`src/rtl/step_monitor_pkg.sv`:
```
// Shared widths, FSM encoding and fault codes for the step monitor.
// Every file of the monitor imports from here.
package step_monitor_pkg;

  localparam int unsigned XY_LIMIT_DEF  = 11;
  localparam int unsigned Z_LIMIT_DEF   = 9;
  localparam int unsigned IVL_LIMIT_DEF = 26;
  localparam int unsigned WD_LIMIT_DEF  = 28;

  typedef enum logic [1:0] {
    ST_IDLE  = 2'd0,
    ST_TRACK = 2'd1,
    ST_DONE  = 2'd2,
    ST_FAULT = 2'd3
  } state_e;

  typedef enum logic [1:0] {
    FC_NONE      = 2'd0,
    FC_OVERRUN   = 2'd1,
    FC_OVERSPEED = 2'd2,
    FC_TIMEOUT   = 2'd3
  } fault_code_e;

endpackage

```
`src/rtl/step_monitor_if.sv`:
```
// Step lines, move request and status bundle between a motion controller and the monitor.
interface step_monitor_if #(
  parameter int unsigned xy_limit  = step_monitor_pkg::XY_LIMIT_DEF,
  parameter int unsigned z_limit   = step_monitor_pkg::Z_LIMIT_DEF,
  parameter int unsigned ivl_limit = step_monitor_pkg::IVL_LIMIT_DEF
);
  logic                 stepx, stepy, stepz;
  logic                 start, clr;
  logic [xy_limit-1:0]  disx, disy;
  logic [z_limit-1:0]   disz;
  logic [ivl_limit-1:0] minx, miny, minz;
  logic [xy_limit+3:0]  cntx, cnty;
  logic [z_limit+3:0]   cntz;
  logic                 busy, done, fault;
  logic [1:0]           fault_code;
  logic [2:0]           fault_axis;

  modport master (
    output stepx, stepy, stepz, start, clr, disx, disy, disz, minx, miny, minz,
    input  cntx, cnty, cntz, busy, done, fault, fault_code, fault_axis
  );

  modport slave (
    input  stepx, stepy, stepz, start, clr, disx, disy, disz, minx, miny, minz,
    output cntx, cnty, cntz, busy, done, fault, fault_code, fault_axis
  );
endinterface

```
`src/rtl/step_monitor_axis.sv`:
```
// step_axis_mon: one axis of the monitor -- toggle edge detect, step count against
// target, and minimum edge-to-edge interval check.
module step_axis_mon #(
  parameter int unsigned cnt_w = step_monitor_pkg::XY_LIMIT_DEF + 4,
  parameter int unsigned ivl_w = step_monitor_pkg::IVL_LIMIT_DEF
) (
  input  logic             clk,
  input  logic             rst,
  input  logic             step_i,
  input  logic             load_i,
  input  logic             upd_i,
  input  logic [cnt_w-1:0] tgt_i,
  input  logic [ivl_w-1:0] min_i,
  output logic             edge_o,
  output logic             complete_o,
  output logic             overrun_o,
  output logic             overspeed_o,
  output logic [cnt_w-1:0] cnt_o
);

  logic             step_q;
  logic             seen_q, seen_d;
  logic [cnt_w-1:0] cnt_q, cnt_d, tgt_q, tgt_d;
  logic [ivl_w-1:0] ivl_q, ivl_d, min_q, min_d;

  assign edge_o      = step_i ^ step_q;
  assign complete_o  = (cnt_q == tgt_q);
  assign overrun_o   = edge_o && complete_o;
  assign overspeed_o = edge_o && seen_q && (ivl_q < min_q);
  assign cnt_o       = cnt_q;

  always_comb begin
    // NOTE: every _d gets its hold value first, so no branch can leave it unassigned and infer a latch.
    cnt_d  = cnt_q;
    ivl_d  = ivl_q;
    seen_d = seen_q;
    tgt_d  = tgt_q;
    min_d  = min_q;
    if (load_i) begin
      tgt_d  = tgt_i;
      min_d  = min_i;
      cnt_d  = '0;
      ivl_d  = '0;
      seen_d = 1'b0;
    end else if (upd_i) begin
      if (edge_o) begin
        if (!complete_o) cnt_d = cnt_q + cnt_w'(1);
        ivl_d  = ivl_w'(1);
        seen_d = 1'b1;
      end else if (ivl_q != '1) begin
        ivl_d = ivl_q + ivl_w'(1);
      end
    end
  end

  always_ff @(posedge clk) begin
    // NOTE: non-blocking so every register samples values from before this edge.
    if (rst) begin
      step_q <= 1'b0;
      seen_q <= 1'b0;
      cnt_q  <= '0;
      tgt_q  <= '0;
      ivl_q  <= '0;
      min_q  <= '0;
    end else begin
      step_q <= step_i;
      seen_q <= seen_d;
      cnt_q  <= cnt_d;
      tgt_q  <= tgt_d;
      ivl_q  <= ivl_d;
      min_q  <= min_d;
    end
  end

endmodule

```
`src/rtl/step_monitor.sv`:
```
// Checks a commanded X/Y/Z move against toggle-encoded step lines: distance,
// minimum step spacing and a stall watchdog, reporting done or a coded fault.
module step_monitor import step_monitor_pkg::*; #(
  parameter int unsigned xy_limit  = XY_LIMIT_DEF,
  parameter int unsigned z_limit   = Z_LIMIT_DEF,
  parameter int unsigned ivl_limit = IVL_LIMIT_DEF,
  parameter int unsigned wd_limit  = WD_LIMIT_DEF
) (
  input logic          clk,
  input logic          rst,
  step_monitor_if.slave bus
);

  localparam int unsigned XY_CW = xy_limit + 4;
  localparam int unsigned Z_CW  = z_limit + 4;

  state_e              state_q, state_d;
  fault_code_e         fault_code_q, fault_code_d;
  logic [2:0]          fault_axis_q, fault_axis_d;
  logic [wd_limit-1:0] wd_q, wd_d;

  logic       in_track, load, upd, timeout, any_fault;
  logic [2:0] edge_v, complete_v, ovr_raw, osp_raw, overrun_v, overspeed_v, incomplete_v;

  assign in_track     = (state_q == ST_TRACK);
  assign load         = (state_q == ST_IDLE) && bus.start;
  assign overrun_v    = ovr_raw & {3{in_track}};
  assign overspeed_v  = osp_raw & {3{in_track}};
  assign incomplete_v = ~complete_v;
  assign timeout      = in_track && (&wd_q) && (|incomplete_v);
  assign any_fault    = (|overrun_v) || (|overspeed_v) || timeout;
  // A faulting cycle freezes counts and intervals as they were before it.
  assign upd          = in_track && !any_fault;

  step_axis_mon #(.cnt_w(XY_CW), .ivl_w(ivl_limit)) u_axis_x (
    .clk, .rst, .step_i(bus.stepx), .load_i(load), .upd_i(upd),
    .tgt_i({bus.disx, 4'b0000}), .min_i(bus.minx),
    .edge_o(edge_v[2]), .complete_o(complete_v[2]), .overrun_o(ovr_raw[2]),
    .overspeed_o(osp_raw[2]), .cnt_o(bus.cntx)
  );

  step_axis_mon #(.cnt_w(XY_CW), .ivl_w(ivl_limit)) u_axis_y (
    .clk, .rst, .step_i(bus.stepy), .load_i(load), .upd_i(upd),
    .tgt_i({bus.disy, 4'b0000}), .min_i(bus.miny),
    .edge_o(edge_v[1]), .complete_o(complete_v[1]), .overrun_o(ovr_raw[1]),
    .overspeed_o(osp_raw[1]), .cnt_o(bus.cnty)
  );

  step_axis_mon #(.cnt_w(Z_CW), .ivl_w(ivl_limit)) u_axis_z (
    .clk, .rst, .step_i(bus.stepz), .load_i(load), .upd_i(upd),
    .tgt_i({bus.disz, 4'b0000}), .min_i(bus.minz),
    .edge_o(edge_v[0]), .complete_o(complete_v[0]), .overrun_o(ovr_raw[0]),
    .overspeed_o(osp_raw[0]), .cnt_o(bus.cntz)
  );

  always_ff @(posedge clk) begin
    if (rst) state_q <= ST_IDLE;
    else     state_q <= state_d;
  end

  always_comb begin
    state_d = state_q;
    case (state_q)
      ST_IDLE:  if (bus.start) state_d = ST_TRACK;
      ST_TRACK: begin
        if (any_fault)        state_d = ST_FAULT;
        else if (&complete_v) state_d = ST_DONE;
      end
      ST_DONE:  state_d = ST_IDLE;
      ST_FAULT: if (bus.clr) state_d = ST_IDLE;
      default:  state_d = ST_IDLE;
    endcase
  end

  always_comb begin
    bus.busy       = (state_q == ST_TRACK);
    bus.done       = (state_q == ST_DONE);
    bus.fault      = (state_q == ST_FAULT);
    bus.fault_code = fault_code_q;
    bus.fault_axis = fault_axis_q;
  end

  // Fault report: overrun beats overspeed beats timeout; only the winning type's axes are flagged.
  always_comb begin
    fault_code_d = fault_code_q;
    fault_axis_d = fault_axis_q;
    if (in_track) begin
      if (|overrun_v) begin
        fault_code_d = FC_OVERRUN;
        fault_axis_d = overrun_v;
      end else if (|overspeed_v) begin
        fault_code_d = FC_OVERSPEED;
        fault_axis_d = overspeed_v;
      end else if (timeout) begin
        fault_code_d = FC_TIMEOUT;
        fault_axis_d = incomplete_v;
      end
    end else if ((state_q == ST_FAULT) && bus.clr) begin
      fault_code_d = FC_NONE;
      fault_axis_d = 3'b000;
    end
  end

  always_comb begin
    wd_d = wd_q;
    if (load) begin
      wd_d = '0;
    end else if (in_track) begin
      if (|edge_v)      wd_d = '0;
      else if (!(&wd_q)) wd_d = wd_q + wd_limit'(1);
    end
  end

  always_ff @(posedge clk) begin
    if (rst) begin
      fault_code_q <= FC_NONE;
      fault_axis_q <= 3'b000;
      wd_q         <= '0;
    end else begin
      fault_code_q <= fault_code_d;
      fault_axis_q <= fault_axis_d;
      wd_q         <= wd_d;
    end
  end

endmodule
```
`src/flat_wrapper.sv`:
```
// flat-port wrapper written by rule: the top's interface ports become plain ports
module step_monitor_flat import step_monitor_pkg::*;
#(
  parameter int unsigned xy_limit  = XY_LIMIT_DEF,
  parameter int unsigned z_limit   = Z_LIMIT_DEF,
  parameter int unsigned ivl_limit = IVL_LIMIT_DEF,
  parameter int unsigned wd_limit  = WD_LIMIT_DEF
)
  (clk, rst, bus_stepx, bus_stepy, bus_stepz, bus_start, bus_clr, bus_disx, bus_disy, bus_disz, bus_minx, bus_miny, bus_minz, bus_cntx, bus_cnty, bus_cntz, bus_busy, bus_done, bus_fault, bus_fault_code, bus_fault_axis);
  step_monitor_if #(.xy_limit(xy_limit), .z_limit(z_limit), .ivl_limit(ivl_limit)) bus_i ();
  input logic clk;
  input logic rst;
  input wire logic [$bits(bus_i.stepx)-1:0] bus_stepx;
  input wire logic [$bits(bus_i.stepy)-1:0] bus_stepy;
  input wire logic [$bits(bus_i.stepz)-1:0] bus_stepz;
  input wire logic [$bits(bus_i.start)-1:0] bus_start;
  input wire logic [$bits(bus_i.clr)-1:0] bus_clr;
  input wire logic [$bits(bus_i.disx)-1:0] bus_disx;
  input wire logic [$bits(bus_i.disy)-1:0] bus_disy;
  input wire logic [$bits(bus_i.disz)-1:0] bus_disz;
  input wire logic [$bits(bus_i.minx)-1:0] bus_minx;
  input wire logic [$bits(bus_i.miny)-1:0] bus_miny;
  input wire logic [$bits(bus_i.minz)-1:0] bus_minz;
  output wire logic [$bits(bus_i.cntx)-1:0] bus_cntx;
  output wire logic [$bits(bus_i.cnty)-1:0] bus_cnty;
  output wire logic [$bits(bus_i.cntz)-1:0] bus_cntz;
  output wire logic [$bits(bus_i.busy)-1:0] bus_busy;
  output wire logic [$bits(bus_i.done)-1:0] bus_done;
  output wire logic [$bits(bus_i.fault)-1:0] bus_fault;
  output wire logic [$bits(bus_i.fault_code)-1:0] bus_fault_code;
  output wire logic [$bits(bus_i.fault_axis)-1:0] bus_fault_axis;
  assign bus_i.stepx = bus_stepx;
  assign bus_i.stepy = bus_stepy;
  assign bus_i.stepz = bus_stepz;
  assign bus_i.start = bus_start;
  assign bus_i.clr = bus_clr;
  assign bus_i.disx = bus_disx;
  assign bus_i.disy = bus_disy;
  assign bus_i.disz = bus_disz;
  assign bus_i.minx = bus_minx;
  assign bus_i.miny = bus_miny;
  assign bus_i.minz = bus_minz;
  assign bus_cntx = bus_i.cntx;
  assign bus_cnty = bus_i.cnty;
  assign bus_cntz = bus_i.cntz;
  assign bus_busy = bus_i.busy;
  assign bus_done = bus_i.done;
  assign bus_fault = bus_i.fault;
  assign bus_fault_code = bus_i.fault_code;
  assign bus_fault_axis = bus_i.fault_axis;
  step_monitor #(.xy_limit(xy_limit), .z_limit(z_limit), .ivl_limit(ivl_limit), .wd_limit(wd_limit)) u_core (.clk(clk), .rst(rst), .bus(bus_i));
endmodule
```
`config.mk`:
```
export PLATFORM = asap7
export DESIGN_NAME = step_monitor_flat
export DESIGN_NICKNAME = d
export VERILOG_FILES = /design/src/rtl/step_monitor_pkg.sv /design/src/rtl/step_monitor_if.sv /design/src/rtl/step_monitor_axis.sv /design/src/rtl/step_monitor.sv /design/src/flat_wrapper.sv
export SDC_FILE = /design/constraint.sdc
export NUM_CORES = 1
export LEC_CHECK = 0
export ABC_AREA = 1
export BUFFER_PORTS_ARGS = -buffer_cell BUFx2_ASAP7_75t_R
export CELL_PAD_IN_SITES_DETAIL_PLACEMENT = 0
export CELL_PAD_IN_SITES_GLOBAL_PLACEMENT = 1
export CORE_UTILIZATION = 48
export CORNER = TC
export DETAILED_ROUTE_END_ITERATION = 16
export MAX_ROUTING_LAYER = M5
export PLACE_DENSITY_LB_ADDON = 0.1
export SYNTH_ARGS = -nofsm -noshare
export SYNTH_HDL_FRONTEND = slang
export SYNTH_SLANG_ARGS = --single-unit
```
`constraint.sdc`:
```
# times in ps, capacitances in fF
create_clock -name clk -period 490 [get_ports clk]
set_input_delay 122.5 -clock clk [delete_from_list [all_inputs] [get_ports clk]]
set_output_delay 122.5 -clock clk [all_outputs]
set_load 1 [all_outputs]
```
==> results by group, run 1 <==
Timing
  • Slew Limit Fails: 0
  • Actual slew at the worst max-slew pin: approximately 190 ps
  • Clock Skews: around 11 ps
  • Max-slew headroom: about two fifths
  • Setup TNS: 0 ps
  • Fin crit share: ~95%
  • Hold WS: between 50 and 60 ps
  • Fmax: between 2 and 2.5 GHz
  • Endpoints failing hold: 0
  • RSZ-0062 raised after global routing: false
  • Final Setup Violations: 0
  • Period minus WS final: about 460 ps

Drt
  • Post-route ant nets: 0
  • DRC viols: 0
  • Initial drt markers: approximately 230
  • Total Wirelength: ~5500 µm
  • Total number of vias: between 15000 and 20000
  • Routed WL per cell: 2.24 µm
  • Vias per cell: between 7 and 8
  • TritonRoute pass-1 iters: 4

Final layout
  • Commonest non-fill, non-tap cell in the layout: DFFHQNx1
  • Multi-input gate area in the final layout: ~170 µm²
  • Antenna cells: 0
  • Syn-to-layout area delta: 8.62%
  • NumNets Final: approximately 2400
  • Share of cells above drive strength 1: roughly 30%
  • FILL cells: roughly 2900
  • Register area: about 80 µm²
  • Commonest non-fill, non-tap cells in the layout: 271 x DFFHQNx1, 249 x INVx1, 220 x NAND2x1, 220 x AOI21x1

GRT
  • Pin count of the biggest net entering global routing: 52
  • Aggregate global routing overflow: 0
  • First-pass GRT wire length: a little under 9000 µm
  • Global Route Usage Sum: 13.3%
  • Vias in the first global route: roughly 17000

Pwr
  • PwrDens: ~7500 nW/µm²
  • P_int: between 1 and 1.5 mW
  • Net Sw Power: around 0.74 mW
  • Logic pwr share: 33.6%
  • Sequential share of power: between 30% and 40%
  • Sw Share: 34.4%
  • Leakage: between 200 and 300 nW
  • Clk pwr share: around 28%
  • Worst vdd ir: about 2.8 mV

Place
  • Final HPWL DP: approximately 4100 µm
  • I/O Buffers: 166
  • Routability congestion estimate: between 0.6 and 0.7

Floorplan
  • I/O pin count: 167
  • Die height: ~25 µm
  • Core area: about 540 µm²
  • Initial Utilization: approximately half
  • FP Rows: between 80 and 90
  • DIE AREA: approximately 650 µm²
  • Die width: about 25 µm

Worst hold path
  • Hold EP: u_core.u_axis_y.min_q[13]
  • HP Class: input pin to flop
  • Hold wc startpoint: bus_miny[13]
  • Min-Delay Path Depth: 2

Clock network
  • CTS Hold Bufs: 0
  • Worst-path clk slew: 21 ps
  • TritonCTS Buffers: 18
  • CTS tree: built
  • Clock latency on the worst-skew pair: 92 ps
  • Clk buf depth: 3
  • # H-tree levels: 1
  • Post-CTS sizing: 0
  • Sink Count: between 200 and 300
  • Clk root buf: BUFx8

Critical path
  • Crit path launch type: flop
  • Critical path's slowest cell: DFFHQNx1
  • Critical-path cell list: INVx2, NOR2x2, INVx2, NOR2x1, AND3x1, AND2x2, OAI21x1, NOR2x1, NAND2x1, NAND2x2, NOR2x2, NAND2x2, BUFx6f, OAI21x1, AOI21x1
  • Critical path endpoint category: flop
  • Buf/Inv on CP: 3
  • CP arrival: roughly 530 ps
  • Reg2Reg Depth: 15
  • Max incr delay on CP: roughly 70 ps
  • Top delay family on crit path: simple AND/OR/NAND/NOR gates
  • Crit. Startpoint: u_core.state_q[1]
  • WS Path Type: flop to flop
  • Worst-path maximum fanout: 24
  • Worst Path Required: approximately 560 ps
  • R2R Setup Slk: 27 ps
  • Crit Reg-Reg Startpoint: u_core.state_q[1]
  • R2r endpoint: u_core.u_axis_z.ivl_q[4]

Synth
  • Cell Area, Synth: ~260 µm²
  • Post-synth top flop: DFFHQNx1
  • Seq/Total Area, Yosys: around 30%
  • Mapped Cells: 2141
  • Yosys cell types: 37
  • #FFs+latches synth: approximately 270
  • YS warnings: 1
  • Syn_nets: ~2300
  • Synth Area per Inst: around 0.12 µm²
  • Synth async-reset ratio: 0%

Run status
  • Outcome: complete, no violations

Flow run
  • Max cap viols: 0
[Yosys cell counts, types with 14 or more instances]
library cell  number  area share [%]
DFFHQNx1         271              30
INVx1            252             4.2
AOI21x1          220             9.7
NAND2x1          220             7.3
NOR2x1           193             6.4
OA21x2           193             7.5
OAI21x1          118             5.2
BUFx2             87             2.4
XOR2x2            86             5.2
NAND3x1           85             5.2
AND3x1            70             2.3
AO21x1            68             2.3
AND2x2            62             2.1
XNOR2x2           49             3.0
OR3x1             37             1.2
BUFx3             20            0.66
NOR3x1            20             1.2
AND4x1            14            0.54
[power groups by stage]
stage / clock network (mW) / registers (mW) / logic (mW)
6_report: 0.599 / 0.837 / 0.726
5_1_grt: 0.626 / 0.840 / 0.762
3_5_place_dp: 0 / 0.860 / 0.726
3_3_place_gp: 0 / 0.859 / 0.722
2_1_floorplan: 0 / 0.850 / 0.629
4_1_cts: 0.607 / 0.838 / 0.727
[per-stage QoR]
step	utilization (%)	power, mW	cell area [µm²]	std cells	setup slack [ps]
floorplan	-	1.48	264	2141	28.7
finish	52.7	2.16	287	2459	26.9
global route	52.7	2.23	287	2459	7.75
detailed placement	51.2	1.59	279	2425	6.01
CTS	52.7	2.17	287	2457	22.6
global placement	51.2	1.58	279	2425	9.38
[timing repair]
item | CTS | global route
endpoints found under the setup margin | 0 | 2
endpoints found under the hold margin | 0 | 0
setup buffers | 0 | 2
[logic make-up (layout without fill, tap and decap cells)]
group | Yosys count | count (layout) | share of synthesized area, %
AND/OR/NAND/NOR | 726 | 726 | 27.5
AO/OA/AOI/OAI | 630 | 630 | 26.3
buffers and inverters | 367 | 513 | 7.53
flip-flops | 271 | 271 | 29.9
XOR/XNOR | 136 | 136 | 8.26
adder cells (fa/ha/maj) | 11 | 11 | 0.546
[final cells by class]
class	count	share of cell area [%]
inverters	256	3.96
clock inverters	4	0.142
clock buffers	28	2.73
repair buffers	225	6.28
well taps	172	1.75
multi-input cells	1503	57.6
flip-flops and latches	271	27.5
[how the worst max path moves through the flow]
| stage | end | slack (ps) | depth (start not counted) |
|---|---|---|---|
| 3_3_place_gp | u_core.u_axis_y.ivl_q[22] | 9 | 16 |
| 5_1_grt | u_core.u_axis_z.ivl_q[4] | 8 | 15 |
| 6_report | u_core.u_axis_z.ivl_q[4] | 27 | 15 |
| 2_1_floorplan | u_core.u_axis_z.cnt_o[10] | 29 | 13 |
| 4_1_cts | u_core.u_axis_z.ivl_q[3] | 23 | 15 |
| 3_5_place_dp | u_core.u_axis_z.ivl_q[3] | 6 | 15 |
[per-layer routing]
metal	wire length, µm	GRT usage [%]
M2	2420	25.2
M3	2590	20.6
M4	385	2.50
M5	118	1.44
M6	0	-
M7	0	-
[sequential cells by signal, summed over array words and instances, names as in the netlist, 13 cells and up]
name	cells
u_core.u_axis_z.ivl_q	26
u_core.u_axis_z.min_q	26
u_core.u_axis_x.cnt_o	15
u_core.u_axis_x.ivl_q	26
u_core.u_axis_z.cnt_o	13
u_core.wd_q	28
u_core.u_axis_y.cnt_o	15
u_core.u_axis_y.ivl_q	26
u_core.u_axis_y.min_q	26
u_core.u_axis_x.min_q	26
Note: power is estimated with default switching activity, not from simulation.
==> run 2: changes to the inputs <==
--- a/config.mk
+++ b/config.mk
@@ -9,6 +9,7 @@
 export BUFFER_PORTS_ARGS = -buffer_cell BUFx2_ASAP7_75t_R
 export CELL_PAD_IN_SITES_DETAIL_PLACEMENT = 0
 export CELL_PAD_IN_SITES_GLOBAL_PLACEMENT = 1
+export CORE_ASPECT_RATIO = 1.1
 export CORE_UTILIZATION = 48
 export CORNER = TC
 export DETAILED_ROUTE_END_ITERATION = 16
==> run 2 against run 1 <==
Power shrank 2.9%. Critical endpoint is now u_core.u_axis_z.ivl_q[14]. Via count fell by 1.0%. Register-to-register slack improved by 5 ps. Utilization grew 0.12 points. Largest cell class unchanged. Critical path type unchanged. First-iteration DRC count up 1.3%. Routed wire length unchanged. Cell area fell by 0.19%. Clock skew down 0.77 ps. Final cell count increased by 0.28%. Worst hold slack improved by 1.7 ps.
==> results by group, run 2 (same netlist as run 1, synthesis figures left out) <==
Drt
  • Total number of vias: 17812 (-1.0%)
  • Vias per cell: 7.22 (-1.3%)
  • Routed WL per cell: 2.23 µm (-0.28%)
  • Initial drt markers: 232 (+1.3%)
  • Total Wirelength: 5510 µm (unchanged)
  • Post-route ant nets: 0 (unchanged)
  • DRC viols: 0 (unchanged)
  • TritonRoute pass-1 iters: 4 (unchanged)

Floorplan
  • Die width: 24.4 µm (-4.3%)
  • Core area: 542 µm² (-0.41%)
  • DIE AREA: 648 µm² (about the same)
  • I/O pin count: 167 (unchanged)
  • FP Rows: 90 (+4.7%)
  • Die height: 26.6 µm (+4.5%)
  • Initial Utilization: 48.8% (+0.20 points)

Timing
  • Period minus WS final: 458 ps (-4.77 ps)
  • Slew Limit Fails: 0 (unchanged)
  • Fin crit share: 93.5% (-0.97 points)
  • Fmax: 2.18 GHz (+1.0%)
  • Clock Skews: 10.2 ps (-0.774 ps)
  • Final Setup Violations: 0 (unchanged)
  • RSZ-0062 raised after global routing: false
  • Endpoints failing hold: 0 (unchanged)
  • Max-slew headroom: 21.3% (-19 points)
  • Actual slew at the worst max-slew pin: 252 ps (+62.2 ps)
  • Hold WS: 53.7 ps (+1.70 ps)

Critical path
  • R2R Setup Slk: 32 ps (+5 ps)
  • WS Path Type: flop to flop
  • CP arrival: 528 ps (-3 ps)
  • Worst-path maximum fanout: 40 (+67%)
  • Critical path endpoint category: flop
  • Worst Path Required: 560 ps (+2 ps)
  • Crit path launch type: flop

Pwr
  • PwrDens: 7330 nW/µm² (-2.7%)
  • Worst vdd ir: 2.49 mV (-12%)
  • Leakage: 258 nW (-0.28%)

Final layout
  • FILL cells: 2928 (+0.55%)
  • Share of cells above drive strength 1: 30.1% (-0.031 points)
  • Commonest non-fill, non-tap cells in the layout: 271 x DFFHQNx1, 249 x INVx1, 220 x NAND2x1, 220 x AOI21x1
  • Syn-to-layout area delta: 8.41%
  • Post-route cell area: 286 µm² (-0.19%)
  • Commonest non-fill, non-tap cell in the layout: DFFHQNx1
  • Cell Count, Final, Fillers Out: 2466 (+0.28%)
  • Top reg by flops: u_core.wd_q
  • NumNets Final: 2390 (-0.042%)
  • Max reg flops: 28 (unchanged)
  • Antenna cells: 0 (unchanged)

Clock network
  • Worst-path clk slew: 16 ps (-5 ps)
  • CTS Hold Bufs: 0 (unchanged)
  • CTS tree: built
  • Clock latency on the worst-skew pair: 90 ps (-2 ps)
  • Clk buf depth: 3 (unchanged)
  • TritonCTS Buffers: 18 (unchanged)
  • Post-CTS sizing: 0 (unchanged)
  • Clk root buf: BUFx8
  • # Post-CTS Setup Buffers: 0 (unchanged)
  • Sink Count: 271 (unchanged)
  • # H-tree levels: 1 (unchanged)

GRT
  • Global Route Usage Sum: 13.3% (about the same)
  • Vias in the first global route: 16781 (-1.5%)
  • Pin count of the biggest net entering global routing: 50 (-3.8%)
  • Aggregate global routing overflow: 0 (unchanged)
  • First-pass GRT wire length: 8650 µm (-0.29%)

Place
  • I/O Buffers: 166 (unchanged)
  • Routability congestion estimate: 0.608 (+0.43%)
  • Post-Place Cells: 2434 (+0.37%)
  • Cell area after placement: 279 µm² (+0.30%)
  • Final HPWL DP: 4080 µm (-1.4%)

Flow run
  • Max cap viols: 0 (unchanged)

Run status
  • Outcome: complete, no violations

Worst hold path
  • HP Class: flop to flop
[run 2: cell types whose count changed in the layout (fill, tap and decap cells not counted), sizes merged]
| cell | delta |
|---|---|
| INV | -4 |
| BUF | +3 |
[run 2: through the flow]
step / setup slack, ps / TNS (ps) / utilization (%) / power, mW
2_1_floorplan: 28.7 / 0 / - / 1.48
3_3_place_gp: 0.179 / 0 / 51.6 / 1.59
3_5_place_dp: -0.510 / -0.510 / 51.6 / 1.59
4_1_cts: 35.2 / 0 / 52.9 / 2.11
5_1_grt: 13.2 / 0 / 52.9 / 2.17
6_report: 31.6 / 0 / 52.9 / 2.10
[run 2: final cells by class]
class / instances / area, µm² / share of cell area, %
clock buffers: 32 / 7.04 / 2.46
inverters: 256 / 11.4 / 3.97
multi-input cells: 1503 / 165 / 57.7
flip-flops and latches: 271 / 79.0 / 27.6
well taps: 180 / 5.25 / 1.83
repair buffers: 224 / 18.5 / 6.45
[run 2: final timing paths]
path / from / depth (start not counted) / end
setup reg to reg: u_core.state_q[1] / 15 / u_core.u_axis_z.ivl_q[14]
hold / removal: u_core.wd_q[25] / 1 / u_core.wd_q[25]
setup / recovery: u_core.state_q[1] / 15 / u_core.u_axis_z.ivl_q[14]
hold reg to reg: u_core.wd_q[25] / 1 / u_core.wd_q[25]
[run 2: power by group]
part / switching, mW / internal (mW)
clock: 0.241 / 0.290
sequential: 0.0696 / 0.767
combinational: 0.417 / 0.313
[run 2: routing by layer]
metal,GRT usage (%),up-vias,routed length [µm]
M7,-,-,0
M6,-,0,0
M5,1.36,0,98
M4,2.21,115,352
M3,20.8,541,2650
M2,25.1,9891,2410
M1,-,7265,-
[run 2: critical path: stages, from the launching register on]
cell      delay [ps]
DFFHQNx1          72
INVx2             19
NOR2x2            28
INVx2             27
NOR2x1            24
AND3x1            28
AND2x2            22
OAI21x1           11
NOR2x1            20
NAND2x1           18
NAND2x2           20
NOR2x2            24
NAND2x2           32
BUFx10            46
OAI21x1           19
AOI21x1           13
==> run 3: changes to the inputs <==
--- a/config.mk
+++ b/config.mk
@@ -5,16 +5,16 @@
 export SDC_FILE = /design/constraint.sdc
 export NUM_CORES = 1
 export LEC_CHECK = 0
-export ABC_AREA = 1
 export BUFFER_PORTS_ARGS = -buffer_cell BUFx2_ASAP7_75t_R
 export CELL_PAD_IN_SITES_DETAIL_PLACEMENT = 0
 export CELL_PAD_IN_SITES_GLOBAL_PLACEMENT = 1
 export CORE_ASPECT_RATIO = 1.1
-export CORE_UTILIZATION = 48
+export CORE_UTILIZATION = 45
 export CORNER = TC
 export DETAILED_ROUTE_END_ITERATION = 16
 export MAX_ROUTING_LAYER = M5
 export PLACE_DENSITY_LB_ADDON = 0.1
+export SETUP_SLACK_MARGIN = 10.0
 export SYNTH_ARGS = -nofsm -noshare
 export SYNTH_HDL_FRONTEND = slang
 export SYNTH_SLANG_ARGS = --single-unit
==> run 3 against run 2 <==
Largest power group unchanged. Sequential power down 10%. Register-to-register slack worse by 15 ps. Final cell count down 17%. Sequential share of layout area up 4.3 points. Count of clock-buffer cells in the layout down 4. Worst hold slack worse by 0.22 ps.
==> results by group, run 3 <==
Floorplan
  • Core area: 492 µm² (-9.3%)
  • Initial Utilization: 45.4% (-3.4 points)
  • FP Rows: 86 (-4.4%)
  • DIE AREA: 589 µm² (-9.2%)
  • Die width: 23.2 µm (-4.7%)
  • Die height: 25.3 µm (-4.7%)
  • I/O pin count: 167 (unchanged)

Worst hold path
  • Hold wc startpoint: u_core.u_axis_z.seen_q
  • Min-Delay Path Depth: 1 (unchanged)
  • HP Class: flop to flop

GRT
  • First-pass GRT wire length: 7940 µm (-8.2%)
  • GRT M4 Usage: 2.23% (+0.020 points)
  • Vias in the first global route: 15029 (-10%)
  • Aggregate global routing overflow: 0 (unchanged)
  • Global Route Usage Sum: 13.4% (+0.12 points)
  • Pin count of the biggest net entering global routing: 82 (+64%)
  • M3 Track Usage GR: 20.8% (about the same)
  • Grt peak-use layer: M2
  • M2 usage: 25.0% (-0.14 points)

Final layout
  • Antenna cells: 0 (unchanged)
  • FILL cells: 2562 (-13%)
  • Max reg flops: 28 (unchanged)
  • NumNets Final: 1991 (-17%)
  • Commonest non-fill, non-tap cells in the layout: 271 x DFFHQNx1, 200 x INVx1, 169 x OA211x2, 169 x BUFx2, 153 x OR3x1
  • Share of cells above drive strength 1: 39.1% (+9.1 points)
  • Post-route cell area: 248 µm² (-13%)
  • Top reg by flops: u_core.wd_q
  • Syn-to-layout area delta: 11.3%
  • Final design utilization: 50.5% (-2.4 points)
  • Commonest non-fill, non-tap cell in the layout: DFFHQNx1

Synth
  • YS warnings: 1 (unchanged)
  • Commonest cells in the netlist: 271 x DFFHQNx1, 201 x INVx1, 169 x OA211x2, 153 x OR3x1, 136 x NAND2x1
  • #FFs+latches synth: 271 (unchanged)
  • Synth async-reset ratio: 0% (unchanged)
  • Synth Area per Inst: 0.130 µm² (+5.2%)
  • Top cell type's share of synthesized area: 35.4% (+5.5 points)
  • Mapped Cells: 1717 (-20%)
  • Syn_nets: 1833 (-19%)
  • Yosys cell types: 39 (+5.4%)
  • Seq/Total Area, Yosys: 35.4% (+5.5 points)
  • Largest area contributor in the netlist: DFFHQNx1
  • Post-synth top flop: DFFHQNx1
  • Top-count cell post-synth: DFFHQNx1
  • Area contributors post-synth: DFFHQNx1 35%, OA211x2 8.8%, OR3x1 6.0%, NAND2x1 5.3%, XNOR2x2 4.7%
  • Cell Area, Synth: 223 µm² (-16%)

Clock network
  • Clock latency on the worst-skew pair: 90 ps (about the same)
  • Worst-path clk slew: 16 ps (about the same)
  • Clk buf depth: 3 (unchanged)
  • Clk root buf: BUFx8
  • CTS tree: built
  • Sink Count: 271 (unchanged)
  • TritonCTS Buffers: 18 (unchanged)
  • # H-tree levels: 1 (unchanged)
  • CTS Hold Bufs: 0 (unchanged)

Critical path
  • Critical path endpoint category: flop
  • WS Path Type: flop to flop
  • Reg2Reg Depth: 10 (-5)
  • CP arrival: 545 ps (+17 ps)
  • Crit Reg-Reg Startpoint: u_core.u_axis_y.ivl_q[2]
  • Worst Path Required: 562 ps (+2 ps)
  • Worst-path maximum fanout: 23 (-43%)
  • Crit. Startpoint: u_core.u_axis_y.ivl_q[2]
  • Crit path launch type: flop

Timing
  • Post-route setup slack: 17.1 ps (-14.6 ps)
  • Final Setup Violations: 0 (unchanged)
  • RSZ-0062 raised after global routing: true
  • Clock Skews: 10.8 ps (+0.595 ps)
  • Fmax: 2.11 GHz (-3.1%)
  • Setup TNS: 0 ps (unchanged)
  • Slew Limit Fails: 0 (unchanged)
  • Period minus WS final: 473 ps (+14.6 ps)
  • Endpoints failing hold: 0 (unchanged)
  • Max-slew headroom: 42.8% (+21 points)
  • Fin crit share: 96.5% (+3.0 points)
  • Actual slew at the worst max-slew pin: 183 ps (-68.8 ps)

Pwr
  • Sw Share: 28.4% (-6.2 points)
  • Net Sw Power: 0.472 mW (-35%)
  • P_int: 1.19 mW (-13%)
  • Clk pwr share: 31.7% (+6.4 points)
  • Logic pwr share: 23.0% (-12 points)
  • Worst vdd ir: 3.77 mV (+52%)
  • Sequential share of power: 45.3% (+5.4 points)
  • Leakage: 226 nW (-12%)
  • PwrDens: 6700 nW/µm² (-8.6%)

Place
  • I/O Buffers: 166 (unchanged)
  • Pre-CTS setup slack: 6.12 ps (+6.63 ps)
  • Routability congestion estimate: 0.623 (+2.6%)
  • Cell area after placement: 240 µm² (-14%)
  • Final HPWL DP: 3790 µm (-7.2%)

Drt
  • TritonRoute pass-1 iters: 4 (unchanged)
  • Initial drt markers: 334 (+44%)
  • Routed WL per cell: 2.56 µm (+15%)
  • Vias per cell: 8.16 (+13%)
  • Total Wirelength: 5260 µm (-4.4%)
  • DRC viols: 0 (unchanged)
  • Total number of vias: 16768 (-5.9%)
  • Post-route ant nets: 0 (unchanged)

Run status
  • Outcome: complete, no violations

Flow run
  • Max cap viols: 0 (unchanged)
## run 3: timing repair
item | CTS | global route
gates resized for setup | 1 | 3
endpoints found under the setup margin | 2 | 52
setup buffers | 0 | 8
pin swaps | 0 | 3
cloned | 0 | 2
## run 3: cell families (layout without fill, tap and decap cells)
family | count (synthesis) | in the layout | synth area share [%]
and+or+nand+nor | 615 | 616 | 25.5
DFF | 271 | 271 | 35.4
AOI/OAI and AO/OA | 435 | 435 | 25.5
xor gates and xnor gates | 75 | 75 | 5.39
buffers and inverters | 310 | 476 | 7.53
adders and majority gates | 11 | 11 | 0.647
## run 3: area by class of cell
type,count,area [µm²],share of cell area (%)
multi-input cells,1137,127,51.4
well taps,172,5.02,2.02
flip-flops and latches,271,79.0,31.9
clock inverters,1,0.350,0.141
inverters,201,8.82,3.56
repair buffers,246,20.6,8.32
clock buffers,28,6.75,2.72
## run 3: worst paths after layout
check,slack (ps),to
setup / recovery,17,u_core.u_axis_y.ivl_q[5]
hold reg to reg,54,u_core.u_axis_z.seen_q
setup reg to reg,17,u_core.u_axis_y.ivl_q[5]
hold / removal,54,u_core.u_axis_z.seen_q
## run 3: metal layers
layer	wire, µm	up-vias
M7	0	-
M6	0	0
M5	140	0
M4	403	131
M3	2550	772
M2	2170	9340
M1	-	6525
## run 3: power groups by stage
stage	Combinational, mW	Sequential, mW	Clock (mW)
2_1_floorplan	0.312	0.769	0
6_report	0.382	0.752	0.527
3_3_place_gp	0.375	0.775	0
3_5_place_dp	0.376	0.774	0
4_1_cts	0.378	0.754	0.533
5_1_grt	0.400	0.754	0.552
## run 3: per-stage QoR
step                      hold slack (ps)  instances  power, mW
after floorplan                      51.0       1717       1.08
after global placement               53.7       2017       1.15
after detailed placement             54.0       2017       1.15
after CTS                            54.1       2046       1.67
after global routing                 54.5       2056       1.71
final                                53.5       2056       1.66
## run 3: worst max-delay path, cell delays in order, from the launching register on
cell and delay [ps]:
DFFHQNx1 55, OR4x1 44, OR5x1 54, OR5x1 58, OR5x1 51, OR3x1 37
OR4x1 47, NAND3x1 22, BUFx6f 30, OR3x1 25, AO32x1 24
